==> config.mk <==
export PLATFORM = asap7
export DESIGN_NAME = i2c_slave_responder_flat
export DESIGN_NICKNAME = d
export VERILOG_FILES = /design/src/rtl/i2c_slave_responder_if.sv /design/src/rtl/i2c_slave_responder.sv /design/src/flat_wrapper.sv
export SDC_FILE = /design/constraint.sdc
export NUM_CORES = 1
export LEC_CHECK = 0
export ABC_AREA = 1
export BUFFER_PORTS_ARGS = -buffer_cell BUFx2_ASAP7_75t_R
export CORE_ASPECT_RATIO = 0.7
export CORE_MARGIN = 1
export CORE_UTILIZATION = 54
export CORNER = TC
export CTS_BUF_LIST = BUFx4_ASAP7_75t_R BUFx8_ASAP7_75t_R BUFx16f_ASAP7_75t_R
export CTS_CLUSTER_SIZE = 16
export DETAILED_ROUTE_END_ITERATION = 10
export GPL_ROUTABILITY_DRIVEN = 0
export PLACE_DENSITY = 0.77
export SYNTH_ARGS = -nofsm -noshare
export SYNTH_HDL_FRONTEND = slang
export SYNTH_SLANG_ARGS = --single-unit
==> constraint.sdc <==
# times in ps, capacitances in fF
create_clock -name clk -period 250 [get_ports clk]
set_input_delay 12.5 -clock clk [delete_from_list [all_inputs] [get_ports clk]]
set_output_delay 12.5 -clock clk [all_outputs]
set_load 2 [all_outputs]
==> src/rtl/i2c_slave_responder_if.sv <==
// Pin and fabric signals of the I2C target responder.
// The slave modport is the responder; the master modport is the side that
// drives the pins and serves the fabric data.
interface i2c_slave_responder_if;
  logic       scl_in;
  logic       sda_in;
  logic       sda_drive_low;
  logic [7:0] rx_data;
  logic       rx_valid;
  logic       rx_ready;
  logic [7:0] tx_data;
  logic       tx_load;
  logic       addressed;
  logic       bus_busy;

  modport slave (
    input  scl_in, sda_in, rx_ready, tx_data,
    output sda_drive_low, rx_data, rx_valid, tx_load, addressed, bus_busy
  );

  modport master (
    output scl_in, sda_in, rx_ready, tx_data,
    input  sda_drive_low, rx_data, rx_valid, tx_load, addressed, bus_busy
  );
endinterface

==> src/rtl/i2c_slave_responder.sv <==
// I2C target responder: oversamples SCL/SDA, detects START/STOP, matches a
// 7-bit address, receives write bytes and transmits fabric-supplied read bytes.
// SDA is only ever pulled low (open drain); SCL is never driven.
module i2c_slave_responder #(
  parameter logic [6:0]  ADDRESS     = 7'h50,
  parameter int unsigned SYNC_STAGES = 2
) (
  input logic                   clk,
  input logic                   reset_n,
  i2c_slave_responder_if.slave  bus
);

  localparam logic [2:0] S_IDLE      = 3'd0;
  localparam logic [2:0] S_ADDR      = 3'd1;
  localparam logic [2:0] S_ADDR_ACK  = 3'd2;
  localparam logic [2:0] S_RX_BYTE   = 3'd3;
  localparam logic [2:0] S_RX_ACK    = 3'd4;
  localparam logic [2:0] S_TX_BYTE   = 3'd5;
  localparam logic [2:0] S_TX_ACKCHK = 3'd6;
  localparam logic [2:0] S_IGNORE    = 3'd7;

  logic [SYNC_STAGES-1:0] r_scl_sync;
  logic [SYNC_STAGES-1:0] r_sda_sync;
  logic                   r_scl_hist;
  logic                   r_sda_hist;

  logic [2:0] r_state;
  logic [2:0] r_bitcnt;
  logic [7:0] r_shift;
  logic [7:0] r_tx_shift;
  logic       r_rw;
  logic       r_phase;
  logic       r_rx_ack;
  logic       r_sda_drive;
  logic [7:0] r_rx_data;
  logic       r_rx_valid;
  logic       r_tx_load;
  logic       r_addressed;
  logic       r_busy;

  logic       w_scl;
  logic       w_sda;
  logic       w_scl_rise;
  logic       w_scl_fall;
  logic       w_start;
  logic       w_stop;
  logic [7:0] w_byte;

  // Synchronize the raw pins and keep one history sample for edge detection
  always_ff @(posedge clk) begin
    if (!reset_n) begin
      r_scl_sync <= '0;
      r_sda_sync <= '0;
      r_scl_hist <= 1'b0;
      r_sda_hist <= 1'b0;
    end else begin
      r_scl_sync <= {r_scl_sync[SYNC_STAGES-2:0], bus.scl_in};
      r_sda_sync <= {r_sda_sync[SYNC_STAGES-2:0], bus.sda_in};
      r_scl_hist <= r_scl_sync[SYNC_STAGES-1];
      r_sda_hist <= r_sda_sync[SYNC_STAGES-1];
    end
  end

  assign w_scl      = r_scl_sync[SYNC_STAGES-1];
  assign w_sda      = r_sda_sync[SYNC_STAGES-1];
  assign w_scl_rise = w_scl & ~r_scl_hist;
  assign w_scl_fall = ~w_scl & r_scl_hist;
  assign w_start    = w_scl & r_scl_hist & r_sda_hist & ~w_sda;
  assign w_stop     = w_scl & r_scl_hist & ~r_sda_hist & w_sda;
  assign w_byte     = {r_shift[6:0], w_sda};

  // Protocol FSM; START/STOP take priority over every state and over scl_fall
  always_ff @(posedge clk) begin
    if (!reset_n) begin
      r_state     <= S_IDLE;
      r_bitcnt    <= '0;
      r_shift     <= '0;
      r_tx_shift  <= '0;
      r_rw        <= 1'b0;
      r_phase     <= 1'b0;
      r_rx_ack    <= 1'b0;
      r_sda_drive <= 1'b0;
      r_rx_data   <= '0;
      r_rx_valid  <= 1'b0;
      r_tx_load   <= 1'b0;
      r_addressed <= 1'b0;
      r_busy      <= 1'b0;
    end else begin
      r_rx_valid <= 1'b0;
      r_tx_load  <= 1'b0;
      if (r_rx_valid) begin
        r_rx_ack <= bus.rx_ready;
      end
      if (w_stop) begin
        r_state     <= S_IDLE;
        r_sda_drive <= 1'b0;
        r_addressed <= 1'b0;
        r_busy      <= 1'b0;
        r_phase     <= 1'b0;
      end else if (w_start) begin
        r_state     <= S_ADDR;
        r_bitcnt    <= '0;
        r_sda_drive <= 1'b0;
        r_addressed <= 1'b0;
        r_busy      <= 1'b1;
        r_phase     <= 1'b0;
      end else begin
        case (r_state)
          S_IDLE: begin
            r_sda_drive <= 1'b0;
          end
          S_ADDR: begin
            if (w_scl_rise) begin
              r_shift  <= w_byte;
              r_bitcnt <= r_bitcnt + 3'd1;
              if (r_bitcnt == 3'd7) begin
                if (w_byte[7:1] == ADDRESS) begin
                  r_rw    <= w_byte[0];
                  r_phase <= 1'b0;
                  r_state <= S_ADDR_ACK;
                end else begin
                  r_state <= S_IGNORE;
                end
              end
            end
          end
          S_ADDR_ACK: begin
            if (w_scl_fall) begin
              if (!r_phase) begin
                r_sda_drive <= 1'b1;
                r_addressed <= 1'b1;
                r_phase     <= 1'b1;
              end else begin
                r_sda_drive <= 1'b0;
                r_phase     <= 1'b0;
                r_bitcnt    <= '0;
                if (r_rw) begin
                  r_tx_load <= 1'b1;
                  r_state   <= S_TX_BYTE;
                end else begin
                  r_state   <= S_RX_BYTE;
                end
              end
            end
          end
          S_RX_BYTE: begin
            if (w_scl_rise) begin
              r_shift  <= w_byte;
              r_bitcnt <= r_bitcnt + 3'd1;
              if (r_bitcnt == 3'd7) begin
                r_rx_data  <= w_byte;
                r_rx_valid <= 1'b1;
                r_phase    <= 1'b0;
                r_state    <= S_RX_ACK;
              end
            end
          end
          S_RX_ACK: begin
            if (w_scl_fall) begin
              if (!r_phase) begin
                r_sda_drive <= r_rx_ack;
                r_phase     <= 1'b1;
              end else begin
                r_sda_drive <= 1'b0;
                r_phase     <= 1'b0;
                r_bitcnt    <= '0;
                r_state     <= S_RX_BYTE;
              end
            end
          end
          S_TX_BYTE: begin
            // tx_data is taken during the tx_load cycle, so the MSB appears
            // one clk after the releasing scl_fall, still well inside SCL low
            if (r_tx_load) begin
              r_tx_shift  <= bus.tx_data;
              r_sda_drive <= ~bus.tx_data[7];
            end else if (w_scl_fall) begin
              r_bitcnt <= r_bitcnt + 3'd1;
              if (r_bitcnt == 3'd7) begin
                r_sda_drive <= 1'b0;
                r_phase     <= 1'b0;
                r_state     <= S_TX_ACKCHK;
              end else begin
                r_tx_shift  <= {r_tx_shift[6:0], 1'b0};
                r_sda_drive <= ~r_tx_shift[6];
              end
            end
          end
          S_TX_ACKCHK: begin
            r_sda_drive <= 1'b0;
            if (w_scl_rise) begin
              if (w_sda) begin
                r_state <= S_IGNORE;
              end else begin
                r_phase <= 1'b1;
              end
            end else if (w_scl_fall && r_phase) begin
              r_tx_load <= 1'b1;
              r_bitcnt  <= '0;
              r_phase   <= 1'b0;
              r_state   <= S_TX_BYTE;
            end
          end
          S_IGNORE: begin
            r_sda_drive <= 1'b0;
          end
          default: begin
            r_state     <= S_IDLE;
            r_sda_drive <= 1'b0;
          end
        endcase
      end
    end
  end

  assign bus.sda_drive_low = r_sda_drive;
  assign bus.rx_data       = r_rx_data;
  assign bus.rx_valid      = r_rx_valid;
  assign bus.tx_load       = r_tx_load;
  assign bus.addressed     = r_addressed;
  assign bus.bus_busy      = r_busy;

endmodule

==> src/flat_wrapper.sv <==
// flat-port wrapper written by rule: the top's interface ports become plain ports
module i2c_slave_responder_flat 
#(
  parameter logic [6:0]  ADDRESS     = 7'h50,
  parameter int unsigned SYNC_STAGES = 2
)
  (clk, reset_n, bus_scl_in, bus_sda_in, bus_rx_ready, bus_tx_data, bus_sda_drive_low, bus_rx_data, bus_rx_valid, bus_tx_load, bus_addressed, bus_bus_busy);
  i2c_slave_responder_if bus_i ();
  input logic clk;
  input logic reset_n;
  input wire logic [$bits(bus_i.scl_in)-1:0] bus_scl_in;
  input wire logic [$bits(bus_i.sda_in)-1:0] bus_sda_in;
  input wire logic [$bits(bus_i.rx_ready)-1:0] bus_rx_ready;
  input wire logic [$bits(bus_i.tx_data)-1:0] bus_tx_data;
  output wire logic [$bits(bus_i.sda_drive_low)-1:0] bus_sda_drive_low;
  output wire logic [$bits(bus_i.rx_data)-1:0] bus_rx_data;
  output wire logic [$bits(bus_i.rx_valid)-1:0] bus_rx_valid;
  output wire logic [$bits(bus_i.tx_load)-1:0] bus_tx_load;
  output wire logic [$bits(bus_i.addressed)-1:0] bus_addressed;
  output wire logic [$bits(bus_i.bus_busy)-1:0] bus_bus_busy;
  assign bus_i.scl_in = bus_scl_in;
  assign bus_i.sda_in = bus_sda_in;
  assign bus_i.rx_ready = bus_rx_ready;
  assign bus_i.tx_data = bus_tx_data;
  assign bus_sda_drive_low = bus_i.sda_drive_low;
  assign bus_rx_data = bus_i.rx_data;
  assign bus_rx_valid = bus_i.rx_valid;
  assign bus_tx_load = bus_i.tx_load;
  assign bus_addressed = bus_i.addressed;
  assign bus_bus_busy = bus_i.bus_busy;
  i2c_slave_responder #(.ADDRESS(ADDRESS), .SYNC_STAGES(SYNC_STAGES)) u_core (.clk(clk), .reset_n(reset_n), .bus(bus_i));
endmodule
# Word-level counts from Yosys, hierarchy flattened
# Index checks and enable logic that the tools add are counted.
# Widths: inputs -> output; s select.
dict set report classes {
  addsub 1
  eq_ne 45
  mux 56
  n_bitwise 19
  n_reduce_logical 24
}
# operator n
set op_table {}
lappend op_table {{$mux 3} 24}
lappend op_table {{$ne 3x1->1 const B} 16}
lappend op_table {{$reduce_and 14->1} 2}
lappend op_table {{$ne 2x1->1 const B} 13}
lappend op_table {{$mux 1} 24}
lappend op_table {{$mux 7} 3}
lappend op_table {{$pmux 3 s6} 1}
lappend op_table {{$eq 3x3->1 const B} 5}
lappend op_table {{$not 1->1} 12}
lappend op_table {{$pmux 3 s4} 1}
lappend op_table {{$reduce_and 10->1} 1}
lappend op_table {{$reduce_and 5->1} 2}
lappend op_table {{$reduce_bool 5->1} 2}
lappend op_table {{$ne 3x3->1 const B} 3}
lappend op_table {{$reduce_and 9->1} 1}
lappend op_table {{$reduce_and 4->1} 2}
lappend op_table {{$and 1x1->1} 7}
lappend op_table {{$eq 7x7->1 const B} 1}
lappend op_table {{$reduce_bool 7->1} 1}
lappend op_table {{$eq 3x2->1 const B} 2}
lappend op_table {{$reduce_and 6->1} 1}
lappend op_table {{$reduce_bool 6->1} 1}
lappend op_table {{$reduce_or 2->1} 3}
lappend op_table {{$reduce_or 3->1} 2}
lappend op_table {{other kinds (15)} 15}
dict set report totals {
  reg_bits 42
  inputBits 13
  word_cells 163
}

# Longest topological paths before layout
# Gate-level depths: netlist of the first run.
dict set report depth {
  depth_word 7
  mapped_depth 11
  depth_no_buf 10
}

# Worst setup path after synthesis of the first run
# OpenSTA, ideal clock, no wires.
dict set report synth_path {
  kind {register -> register}
  from {register u_core.r_state[2]}
  to {register u_core.r_bitcnt[0]}
  setup_time_ps 20.2
  arrival_ps 243.7
  required_ps 229.8
  slack_ps -13.9
  path_stages_with_launch 10
  period_less_slack_ps 263.9
  cell_sequence {DFFHQNx1 > INVx6 > AND3x4 > NAND2x2 > NAND2x2 > NOR2x2 > NOR2x2 > INVx4 > NAND2x1 > AND3x2}
}
dict set report synth_via {
  elab_chain_cells 4
  word_cells_on_any_way 19
  classes_between {13 x eq/ne; 2 x mux; 4 x reduce/logical}
}
# element line_no
set synth_lines {}
lappend synth_lines {{from (decl)} i2c_slave_responder.sv:27} ;# logic [2:0] r_state;
lappend synth_lines {{from (signal assigned)} i2c_slave_responder.sv:75} ;# r_state <= S_IDLE;
lappend synth_lines {{from (signal assigned)} i2c_slave_responder.sv:95} ;# r_state <= S_IDLE;
lappend synth_lines {{from (signal assigned)} i2c_slave_responder.sv:101} ;# r_state <= S_ADDR;
lappend synth_lines {{$eq 3x1->1 (tied with other cells)} i2c_slave_responder.sv:108} ;# case (r_state)
lappend synth_lines {{$reduce_or 2->1 (no source line)} n/a}
lappend synth_lines {{$ne 3x1->1 (no source line) (tied with other cells)} n/a}
lappend synth_lines {{$reduce_and 9->1 (no source line) / $mux 3 (equally long branches)} n/a}
lappend synth_lines {{to (signal assigned)} i2c_slave_responder.sv:115} ;# r_bitcnt <= r_bitcnt + 3'd1;
lappend synth_lines {{to (signal assigned)} i2c_slave_responder.sv:149} ;# r_bitcnt <= r_bitcnt + 3'd1;
lappend synth_lines {{to (signal assigned)} i2c_slave_responder.sv:178} ;# r_bitcnt <= r_bitcnt + 3'd1;
lappend synth_lines {{to (decl)} i2c_slave_responder.sv:28} ;# logic [2:0] r_bitcnt;
# Parallel ways exist; a longest one is shown, timed or not.
# A chain may end at the register's enable or synchronous reset.

# Worst setup path in the final report of the first run
dict set report layout_path {
  from {register u_core.r_scl_sync[1]}
  to {register u_core.r_state[1]}
}
dict set report layout_via {
  elab_chain_cells 5
  word_cells_on_any_way 20
  classes_between {7 x eq/ne; 2 x mux; 8 x bitwise; 3 x reduce/logical}
}
# element line_no
set layout_lines {}
lappend layout_lines {{from (decl)} i2c_slave_responder.sv:22} ;# logic [SYNC_STAGES-1:0] r_scl_sync;
lappend layout_lines {{from (signal assigned)} i2c_slave_responder.sv:57} ;# r_scl_sync <= {r_scl_sync[SYNC_STAGES-2:0], bus.scl_in};
lappend layout_lines {{$not 1->1} i2c_slave_responder.sv:67} ;# assign w_scl_fall = ~w_scl & r_scl_hist;
lappend layout_lines {{$and 1x1->1} i2c_slave_responder.sv:67}
lappend layout_lines {{$logic_and 1x1->1} i2c_slave_responder.sv:197} ;# end else if (w_scl_fall && r_phase) begin
lappend layout_lines {{$ne 3x1->1 (no source line)} n/a}
lappend layout_lines {{$reduce_and 14->1 (no source line)} n/a}
lappend layout_lines {{to (signal assigned)} i2c_slave_responder.sv:75}
lappend layout_lines {{to (signal assigned)} i2c_slave_responder.sv:201} ;# r_state <= S_TX_BYTE;
lappend layout_lines {{to (signal assigned)} i2c_slave_responder.sv:208} ;# r_state <= S_IDLE;
# Parallel ways exist; a longest one is shown, timed or not.

==> out/metrics.yaml, run 1 <==
run:
  maxCapViolCount: 0
clock_network:
  cts_tree: "built"
  cts_root_buf: "BUFx4"
  numCtsBuffers: 5
  clock_path_buffers: 2
  h-tree-depth: 2
  clock_latency_ps: 58
  path_clk_slew_ps: 26
  clock_sinks: 42
pwr:
  peakVddDrop_uv: 5464
  p_comb_frac: 0.549
  finalPower_uw: 823.3
  seqPwrFrac: 0.279
  powerDensity_nw_per_um2: 17030
  power.share.switching: 0.4099
  p_switching_uw: 337.5
  p_leak_uw: 0.05239
  p_clk_frac: 0.171
  internal_power_uw: 485.8
layout:
  fin_cells: 444
  drive_above_1_share: 0.4464
  synthToLayoutAreaGrowth_pct: 23.79
  final_cell_mix: "BUFx3, DFFHQNx1, INVx1, NAND2x1, BUFx2"
  final_common_cell: "BUFx3"
  n_antenna_cell: 0
  nNetsFinal: 404
grt:
  grt_pass1_wl_um: 1208
  grt_pass1_vias: 2668
  use_m4: 0.02788
  grt-ovfl-total: 0
  use_m2: 0.1995
  grt_usage: 0.08560
  grt_use_m3: 0.1670
  top_usage_layer: "M2"
  grt_start_max_net_pins: 23
run_status:
  status: "complete, but fails checks"
  violations: "negative setup slack"
worst_setup_path:
  r2r_start: "u_core.r_scl_sync[1]$_SDFF_PN0_"
  startpoint: "u_core.r_scl_sync[1]$_SDFF_PN0_"
  cp_data_arrival_time_ps: 301
  critPathRequiredTime_ps: 294
  crit_slowest_cell: "DFFHQNx2"
  criticalPathCategory: "flip-flop to flip-flop"
  cp_top_family: "simple AND/OR/NAND/NOR gates"
  crit_path_max_fanout: 7
  crit_path_frequent_cell: "NOR2x2"
  cp-start-kind: "flip-flop"
  setup.worst_path.end_class: "flip-flop"
  crit_chain: "BUFx6f > NOR2x2 > INVx4 > NOR2x2 > NAND2x2 > NAND2x1 > NOR2x1 > INVx2 > OAI21x1 > AOI21x1"
  critPathMaxStageDelay_ps: 73
  regToRegSetupSlack_ps: -7
  critPathBufInv: 3
placement:
  io_buffers: 25
  dp.cells: 413
  dpl.hpwl_um: 535.8
floorplanning:
  die_area_um2: 110.9
  core_area_um2: 70.89
  rows: 26
  die_w_um: 12.16
  io_pins: 26
  initial_core_util: 0.5508
  die_y_um: 9.114
hold_path:
  hp-start: "bus_tx_data[6]"
  min_path_type: "primary input to flip-flop"
timing:
  min_period_ps: 257.4
  worst_pin_slew_ps: 71.24
  max-slew-margin-rel: 0.7774
  slew_viol_final: 0
  finalHoldViolations: 0
  period_share: 1.030
  fin_ws_ps: -7.384
  setup_viol: 14
  grt_setup_unrepaired: "yes"
  holdWs_ps: 1.786
  max_freq_mhz: 3885
  skew_ps: 3.699
yosys:
  syn_avg_cell_area_um2: 0.1255
  synth-seq-cells: 42
  yosysUniqueCellTypes: 34
  synth_area_um2: 39.05
  synth_cells: 311
  async_flop_share: 0
  ys_seq_area_frac: 0.3137
  yosysWarningCount: 1
  synth_flop_cell: "DFFHQNx1"
  syn_nets: 324
route:
  via_per_inst: 6.419
  wirelength_um: 738
  ant_nets: 0
  drt_iter0_markers: 70
  drt_first_pass_iters: 3
  wl_per_cell_um: 1.662
  vias: 2850
  drc: 0
## metal layers
| metal | wire [um] | up-vias |
|---|---|---|
| M1 | - | 1166 |
| M2 | 305 | 1522 |
| M3 | 347 | 141 |
| M4 | 68 | 21 |
| M5 | 15 | 0 |
| M6 | 0 | 0 |
| M7 | 0 | - |
## power by group through the flow
| stage | combinational (uW) | clock [uW] | sequential (uW) |
|---|---|---|---|
| after floorplan | 343 | 0 | 242 |
| after global placement | 405 | 0 | 240 |
| after detailed placement | 410 | 0 | 240 |
| after CTS | 435 | 141 | 230 |
| after global routing | 467 | 148 | 231 |
| final | 452 | 141 | 230 |
## metrics by stage
step	setup slack [ps]	setup TNS [ps]	cell area [um2]	utilization
after global placement	-9.538	-105.8	44.51	0.6279
after global routing	-13.20	-169.3	48.33	0.6818
after floorplan	-11.62	-15.29	39.07	-
after detailed placement	-13.59	-166.4	44.51	0.6279
after CTS	-6.083	-30.19	47.55	0.6707
final	-7.384	-41.91	48.33	0.6818
## final cells by class
cell class | count | area (um2)
fillers | 365 | 22.56
multi-input cells | 210 | 23.39
well taps | 52 | 1.516
clock inverters | 1 | 0.07290
clock buffers | 7 | 0.9331
repair inverters | 1 | 0.08748
flip-flops and latches | 42 | 12.29
inverters | 47 | 2.566
repair buffers | 84 | 7.480
## registers in the layout, indices dropped and copies added (netlist names)
register / flops
u_core.r_scl_hist: 1
u_core.r_bitcnt: 3
u_core.r_rx_ack: 1
u_core.r_sda_hist: 1
u_core.bus.bus_busy: 1
u_core.r_phase: 1
u_core.r_state: 3
u_core.r_sda_sync: 2
u_core.bus.sda_drive_low: 1
u_core.bus.tx_load: 1
u_core.r_scl_sync: 2
u_core.r_rw: 1
u_core.bus.addressed: 1
u_core.r_shift: 7
u_core.bus.rx_valid: 1
u_core.r_tx_shift: 7
u_core.bus.rx_data: 8
## cell usage after synthesis, types with 11 or more instances
master,instances,share of area
DFFHQNx1,42,0.31
NAND2x1,38,0.085
INVx1,35,0.039
NOR2x1,26,0.058
AO21x1,22,0.049
AOI21x1,19,0.057
OA211x2,16,0.048
OAI21x1,16,0.048
NAND3x1,14,0.058
AND2x2,11,0.025
NOR2x2,11,0.041
## worst min-delay path: cells and delay by family
| family | cells | cell delay [ps] |
|---|---|---|
| AO/OA/AOI/OAI | 2 | 31 |
| AND/OR/NAND/NOR | 1 | 17 |
| buffers and inverters | 1 | 15 |
## kinds of logic (layout without fill, tap and decap cells)
kind of cell / after synthesis / in the layout / share of synthesized area
and+or+nand+nor: 128 / 128 / 0.3566
AOI/OAI and AO/OA: 81 / 81 / 0.2240
buffers and inverters: 59 / 140 / 0.1016
DFF: 42 / 42 / 0.3137
xor gates and xnor gates: 1 / 1 / 0.004108
## what timing repair did
action                     CTS  global route
gates cloned                 2             1
setup buffers                9             4
pin swaps                   13            14
hold buffers                 6             1
resized for setup           12             5
setup endpoints to repair   22            22
hold endpoints to repair     4             1
## final timing paths
path,to,depth (start not counted)
min reg2reg,u_core.r_scl_sync[1]$_SDFF_PN0_,1
max reg2reg,u_core.r_state[1]$_SDFFE_PP0P_,10
max,u_core.r_state[1]$_SDFFE_PP0P_,10
min,u_core.r_tx_shift[6]$_SDFFE_PN0P_,4
Note: power is estimated with default switching activity, not from simulation.
==> run 2: changes to the inputs <==
CORE_UTILIZATION = 60   (was 54)
PLACE_DENSITY = 0.81   (was 0.77)
RECOVER_POWER = 25   (was not set)
clock period = 251 ps   (was 250 ps; I/O delays follow)
==> out/metrics.yaml, run 2 (synthesized netlist as in run 1, its figures left out) <==
grt:
  top_usage_layer: "M2"
  grt_start_max_net_pins: 22  # -4.3%
  use_m2: 0.2355  # +0.03598
  grt-ovfl-total: 0  # unchanged
  grt_pass1_wl_um: 1262  # +4.5%
  use_m4: 0.02004  # -0.007838
  grt_pass1_vias: 2763  # +3.6%
  grt_usage: 0.09606  # +0.01046
  grt_use_m3: 0.1848  # +0.01785
pwr:
  peakVddDrop_uv: 8009  # +47%
  powerDensity_nw_per_um2: 17270  # +1.4%
  finalPower_uw: 844.8  # +2.6%
  p_leak_uw: 0.05333  # +1.8%
timing:
  max-slew-margin-rel: 0.7891  # +0.01172
  setup_viol: 7  # -7
  worst_pin_slew_ps: 67.49  # -3.751 ps
  finalHoldViolations: 1  # +1
  slew_viol_final: 0  # unchanged
  grt_setup_unrepaired: "yes"
  min_period_ps: 257.3  # -0.08180 ps
  skew_ps: 3.336  # -0.3627 ps
  holdWs_ps: -0.4190  # -2.205 ps
  fin_ws_ps: -6.302  # +1.082 ps
  max_freq_mhz: 3886  # about the same
  period_share: 1.025  # -0.004428
layout:
  nNetsFinal: 410  # +1.5%
  largest_reg_flops: 8  # unchanged
  n_antenna_cell: 0  # unchanged
  seq_area_um2: 12.31  # +0.12%
  fin_util: 0.7856  # +0.1038
  synthToLayoutAreaGrowth_pct: 25.32
  nFillCells: 309  # -15%
  final_cell_mix: "BUFx3, DFFHQNx1, NAND2x1"
  fin_area_um2: 48.93  # +1.2%
  final_common_cell: "BUFx3"
  drive_above_1_share: 0.4573  # +0.01086
  multi_input_area_um2: 23.74  # +1.5%
hold_path:
  min_delay_path_depth: 4  # unchanged
  whs_endpoint: "u_core.r_tx_shift[0]$_SDFFE_PN0P_"
  min_path_type: "primary input to flip-flop"
  hp-start: "bus_tx_data[0]"
worst_setup_path:
  critPathMaxStageDelay_ps: 79  # +7 ps
  cp-start-kind: "flip-flop"
  cp_data_arrival_time_ps: 310  # +9 ps
  r2r_end: "u_core.r_phase$_SDFFE_PP0P_"
  r2r_start: "u_core.r_scl_hist$_SDFF_PN0_"
  crit_chain: "INVx2 > NOR2x2 > INVx4 > NOR2x2 > BUFx6f > NAND2x1 > OAI21x1 > NOR2x1 > INVx1 > OAI21x1 > AOI21x1"
  crit_slowest_cell: "DFFHQNx2"
  regToRegSetupSlack_ps: -6  # about the same
  crit_path_max_fanout: 7  # unchanged
  rr_worst_depth: 11  # +1
  critPathRequiredTime_ps: 304  # +10 ps
  setup.worst_path.end_class: "flip-flop"
  criticalPathCategory: "flip-flop to flip-flop"
placement:
  dpl.hpwl_um: 570.6  # +6.5%
  place_area_um2: 44.92  # +0.92%
  post-place-ws_ps: -11.63  # +1.960 ps
  io_buffers: 25  # unchanged
floorplanning:
  die_w_um: 11.64  # -4.3%
  initial_core_util: 0.6269  # +0.07607
  core_area_um2: 62.29  # -12%
  die_y_um: 8.749  # -4.0%
  die_area_um2: 101.8  # -8.1%
  rows: 24  # -7.7%
  io_pins: 26  # unchanged
run_status:
  violations: "negative hold slack, negative setup slack"
  status: "complete, but fails checks"
clock_network:
  cts_root_buf: "BUFx4"
  clock_latency_ps: 58  # about the same
  numCtsBuffers: 5  # unchanged
  cts_tree: "built"
  clock_sinks: 42  # unchanged
  h-tree-depth: 2  # unchanged
  clock_path_buffers: 2  # unchanged
  path_clk_slew_ps: 26  # about the same
route:
  ant_nets: 0  # unchanged
  drt-m2-wl_um: 286  # -6.2%
  drc: 0  # unchanged
  drt_iter0_markers: 82  # +17%
  wl_per_cell_um: 1.742  # +4.8%
  vias: 2954  # +3.6%
  via_per_inst: 6.623  # +3.2%
  m3_length_um: 379  # +9.2%
  wirelength_um: 777  # +5.3%
  drt_first_pass_iters: 4  # +1
  wl_m4_um: 88  # +29%
run:
  maxCapViolCount: 0  # unchanged
## run 2: cell count changes in the layout (fill, tap and decap cells not counted), moves of 2 or more
cell	previous run	this run
AND3x2	3	1
AND3x4	2	4
BUFx3	40	47
BUFx6f	10	8
NAND2x1	33	36
NAND2x2	11	8
NOR2x1	26	22
NOR2x2	11	15
## run 2: worst max path at each step
stage	to	slack, ps	startpoint
2_1_floorplan	u_core.r_bitcnt[0]$_SDFFE_PN0P_	-11	u_core.r_state[2]$_SDFFE_PP0P_
3_3_place_gp	u_core.r_bitcnt[0]$_SDFFE_PN0P_	-8	u_core.r_scl_sync[1]$_SDFF_PN0_
3_5_place_dp	u_core.r_bitcnt[0]$_SDFFE_PN0P_	-12	u_core.r_scl_sync[1]$_SDFF_PN0_
4_1_cts	u_core.r_state[2]$_SDFFE_PP0P_	-6	u_core.r_state[2]$_SDFFE_PP0P_
5_1_grt	u_core.r_state[2]$_SDFFE_PP0P_	-13	u_core.r_scl_sync[1]$_SDFF_PN0_
6_report	u_core.r_phase$_SDFFE_PP0P_	-6	u_core.r_scl_hist$_SDFF_PN0_
## run 2: metrics by stage
stage	cells	TNS, ps
floorplan	311	-13.29
global placement	415	-101.5
detailed placement	415	-163.7
CTS	438	-24.07
global route	446	-108.2
finish	446	-29.84
## run 2: routing by layer
| metal | part of all wire | vias up |
|---|---|---|
| M7 | 0 | - |
| M6 | 0 | 0 |
| M5 | 0.030 | 0 |
| M4 | 0.11 | 24 |
| M3 | 0.49 | 199 |
| M2 | 0.37 | 1551 |
| M1 | - | 1180 |
## run 2: repair_timing
item / CTS / global route
hold endpoints to repair: 7 / 0
setup buffers: 7 / 8
endpoints found under the setup margin: 21 / 22
pin swaps: 10 / 6
cloned: 2 / 0
hold buffers: 6 / 0
resized for setup: 12 / 8
## run 2: where the power goes
group / switching (uW) / internal, uW
clock: 67.6 / 77.0
combinational: 262 / 206
sequential: 11.3 / 220
total: 341 / 504
## run 2: worst max-delay path: cells and delay by family (launching register included)
| family | cells | cell delay, ps |
|---|---|---|
| flops | 1 | 79 |
| buf+inv | 4 | 67 |
| simple gates | 4 | 64 |
| compound gates | 3 | 40 |
## run 2: layout make-up
| cell class | instances | share of cell area |
|---|---|---|
| Timing Repair Buffer | 90 | 0.1609 |
| Clock buffer | 8 | 0.02116 |
| Sequential cell | 42 | 0.2515 |
| Tap cell | 48 | 0.02861 |
| Inverter | 47 | 0.05274 |
| Multi-Input combinational cell | 211 | 0.4851 |
==> run 3: changes to the inputs <==
ABC_AREA = not set   (was 1)
CORE_UTILIZATION = 59   (was 60)
PLACE_DENSITY = 0.8   (was 0.81)
==> out/metrics.yaml, run 3 <==
route:
  wl_m4_um: 110  # +25%
  drt_first_pass_iters: 5  # +1
  m3_length_um: 336  # -11%
  ant_nets: 0  # unchanged
  wl_per_cell_um: 1.809  # +3.8%
  drt_iter0_markers: 98  # +20%
  via_per_inst: 7.152  # +8.0%
  vias: 2918  # -1.2%
  drc: 0  # unchanged
  drt-m2-wl_um: 274  # -4.2%
  wirelength_um: 738  # -5.0%
  top_layer_used: "M5"
clock_network:
  clock_sinks: 42  # unchanged
  cts_root_buf: "BUFx4"
  clock_latency_ps: 57  # about the same
  path_clk_slew_ps: 25  # about the same
  clock_path_buffers: 2  # unchanged
  h-tree-depth: 2  # unchanged
  cts_tree: "built"
  numCtsBuffers: 5  # unchanged
timing:
  worst_pin_slew_ps: 90.31  # +22.82 ps
  setup_viol: 25  # +18
  grt_setup_unrepaired: "yes"
  max-slew-margin-rel: 0.7178  # -0.07132
  finalHoldViolations: 0  # -1
  period_share: 1.145  # +0.1195
  fin_ws_ps: -36.30  # -29.99 ps
  skew_ps: 3.420  # +0.08312 ps
  min_period_ps: 287.3  # +29.99 ps
  slew_viol_final: 0  # unchanged
  max_freq_mhz: 3481  # -10%
  fin_setup_tns_ps: -438.4  # -408.6 ps
worst_setup_path:
  critPathMaxStageDelay_ps: 57  # -23 ps
  crit_path_max_fanout: 4  # -3
  rr_worst_depth: 6  # -5
  r2r_start: "u_core.r_bitcnt[0]$_SDFFE_PN0P_"
  cp_data_arrival_time_ps: 341  # +31 ps
  cp-start-kind: "flip-flop"
  regToRegSetupSlack_ps: -36  # -30 ps
  setup.worst_path.end_class: "flip-flop"
  r2r_end: "u_core.r_state[1]$_SDFFE_PP0P_"
  critPathRequiredTime_ps: 305  # about the same
  crit_slowest_cell: "DFFHQNx1"
  criticalPathCategory: "flip-flop to flip-flop"
  crit_chain: "OR3x2 > OR3x1 > AO21x1 > OR4x1 > OR5x1 > AND3x2"
layout:
  fin_cells: 408  # -8.5%
  largest_reg_flops: 8  # unchanged
  drive_above_1_share: 0.5000  # +0.04271
  final_common_cell: "BUFx3"
  fin_util: 0.7810  # -0.004544
  nNetsFinal: 374  # -8.8%
  synthToLayoutAreaGrowth_pct: 30.05
  nFillCells: 278  # -10%
  n_antenna_cell: 0  # unchanged
  final_cell_mix: "BUFx3, DFFHQNx1, NAND2x1"
pwr:
  seqPwrFrac: 0.325  # +0.051
  power.share.switching: 0.3349  # -0.06895
  powerDensity_nw_per_um2: 16370  # -5.2%
  p_comb_frac: 0.473  # -0.082
  p_clk_frac: 0.202  # +0.031
  p_switching_uw: 238.3  # -30%
  finalPower_uw: 711.6  # -16%
  internal_power_uw: 473.2  # -6.0%
  peakVddDrop_uv: 6816  # -15%
  p_leak_uw: 0.04852  # -9.0%
run_status:
  status: "complete, but fails checks"
  violations: "negative setup slack"
placement:
  post-place-ws_ps: -26.46  # -14.83 ps
  dp.cells: 381  # -8.2%
  io_buffers: 25  # unchanged
  dpl.hpwl_um: 526.1  # -7.8%
yosys:
  synth_common_cells: "DFFHQNx1, INVx1, NAND2x1, OA211x2, AO21x1"
  yosysTopAreaCellShare: 0.3663  # +0.05267
  synth_cells: 270  # -13%
  async_flop_share: 0  # unchanged
  ys_seq_area_frac: 0.3663  # +0.05267
  synth_top_area_cell: "DFFHQNx1"
  syn_nets: 283  # -13%
  yosysWarningCount: 1  # unchanged
  synth_flop_cell: "DFFHQNx1"
  yosysMostFrequentCell: "DFFHQNx1"
  synth-seq-cells: 42  # unchanged
  syn_avg_cell_area_um2: 0.1238  # -1.4%
  synth_area_um2: 33.43  # -14%
  synth_area_leaders: "DFFHQNx1, OA211x2, NAND2x1"
  yosysUniqueCellTypes: 36  # +5.9%
grt:
  grt_start_max_net_pins: 32  # +45%
  grt_pass1_vias: 2610  # -5.5%
  grt-ovfl-total: 0  # unchanged
  grt_usage: 0.1005  # +0.004467
  grt_pass1_wl_um: 1196  # -5.2%
floorplanning:
  die_y_um: 8.298  # -5.2%
  die_w_um: 11.00  # -5.5%
  core_area_um2: 55.67  # -11%
  io_pins: 26  # unchanged
  rows: 23  # -4.2%
  initial_core_util: 0.6006  # -0.02628
  die_area_um2: 91.25  # -10%
run:
  maxCapViolCount: 0  # unchanged
hold_path:
  min_path_type: "primary input to flip-flop"
  whs_endpoint: "u_core.r_tx_shift[4]$_SDFFE_PN0P_"
  hp-start: "bus_tx_data[4]"
  min_delay_path_depth: 4  # unchanged
==> run 3: cell families (layout without fill, tap and decap cells) <==
kind of cell / count (synthesis) / count (layout) / share of synthesized area
and+or+nand+nor: 100 / 100 / 0.2765
AOI/OAI and AO/OA: 74 / 75 / 0.2604
buffers and inverters: 53 / 144 / 0.09202
DFF: 42 / 42 / 0.3663
xor gates and xnor gates: 1 / 1 / 0.004797
==> run 3: routing by layer <==
metal | up-vias | global-route usage
M1 | 1132 | -
M4 | 29 | 0.03195
M2 | 1498 | 0.2475
M6 | 0 | 0
M7 | - | 0
M5 | 0 | 0.02041
M3 | 259 | 0.1886
==> run 3: metrics by stage <==
stage	area [um2]	hold WS, ps
6_report	43.48	1.677
5_1_grt	43.48	1.264
4_1_cts	43.04	1.652
3_5_place_dp	40.43	35.77
3_3_place_gp	40.43	35.11
2_1_floorplan	34.02	18.60
==> run 3: worst max-delay path, delay by kind of cell (launching register included) <==
kind / cells / cell delay, ps
simple gates: 5 / 199
compound gates: 1 / 28
flops: 1 / 57
==> run 3: area by class of cell <==
| type | instances | area (um2) | share of cell area |
|---|---|---|---|
| clock inverter | 1 | 0.05832 | 0.001341 |
| clock buffer | 7 | 1.006 | 0.02314 |
| sequential | 42 | 12.25 | 0.2817 |
| timing repair buffer | 100 | 8.602 | 0.1979 |
| tap | 46 | 1.341 | 0.03085 |
| inverter | 36 | 1.691 | 0.03890 |
| multi-input combinational | 176 | 18.53 | 0.4262 |
==> run 3: worst max-delay path by stage <==
stage	startpoint	to	cells after the start
floorplan	u_core.r_bitcnt[0]$_SDFFE_PN0P_	u_core.r_state[1]$_SDFFE_PP0P_	6
global placement	u_core.r_state[1]$_SDFFE_PP0P_	u_core.r_state[1]$_SDFFE_PP0P_	7
detailed placement	u_core.r_scl_sync[1]$_SDFF_PN0_	u_core.r_state[1]$_SDFFE_PP0P_	6
CTS	u_core.r_bitcnt[0]$_SDFFE_PN0P_	u_core.r_state[1]$_SDFFE_PP0P_	6
global route	u_core.r_bitcnt[0]$_SDFFE_PN0P_	u_core.r_state[1]$_SDFFE_PP0P_	6
finish	u_core.r_bitcnt[0]$_SDFFE_PN0P_	u_core.r_state[1]$_SDFFE_PP0P_	6
==> run 3: power by group through the flow <==
stage / Clock, uW / Sequential, uW / Combinational [uW]
finish: 144 / 231 / 337
CTS: 145 / 231 / 325
floorplan: 0 / 237 / 241
detailed placement: 0 / 240 / 317
global placement: 0 / 240 / 315
global route: 149 / 232 / 347
==> run 3: what timing repair did <==
item	4_1_cts	5_1_grt
hold endpoints to repair	5	0
setup endpoints to repair	25	25
gates resized for setup	12	3
setup buffers	6	4
cloned	3	0
pin swaps	9	5
hold buffers	6	0
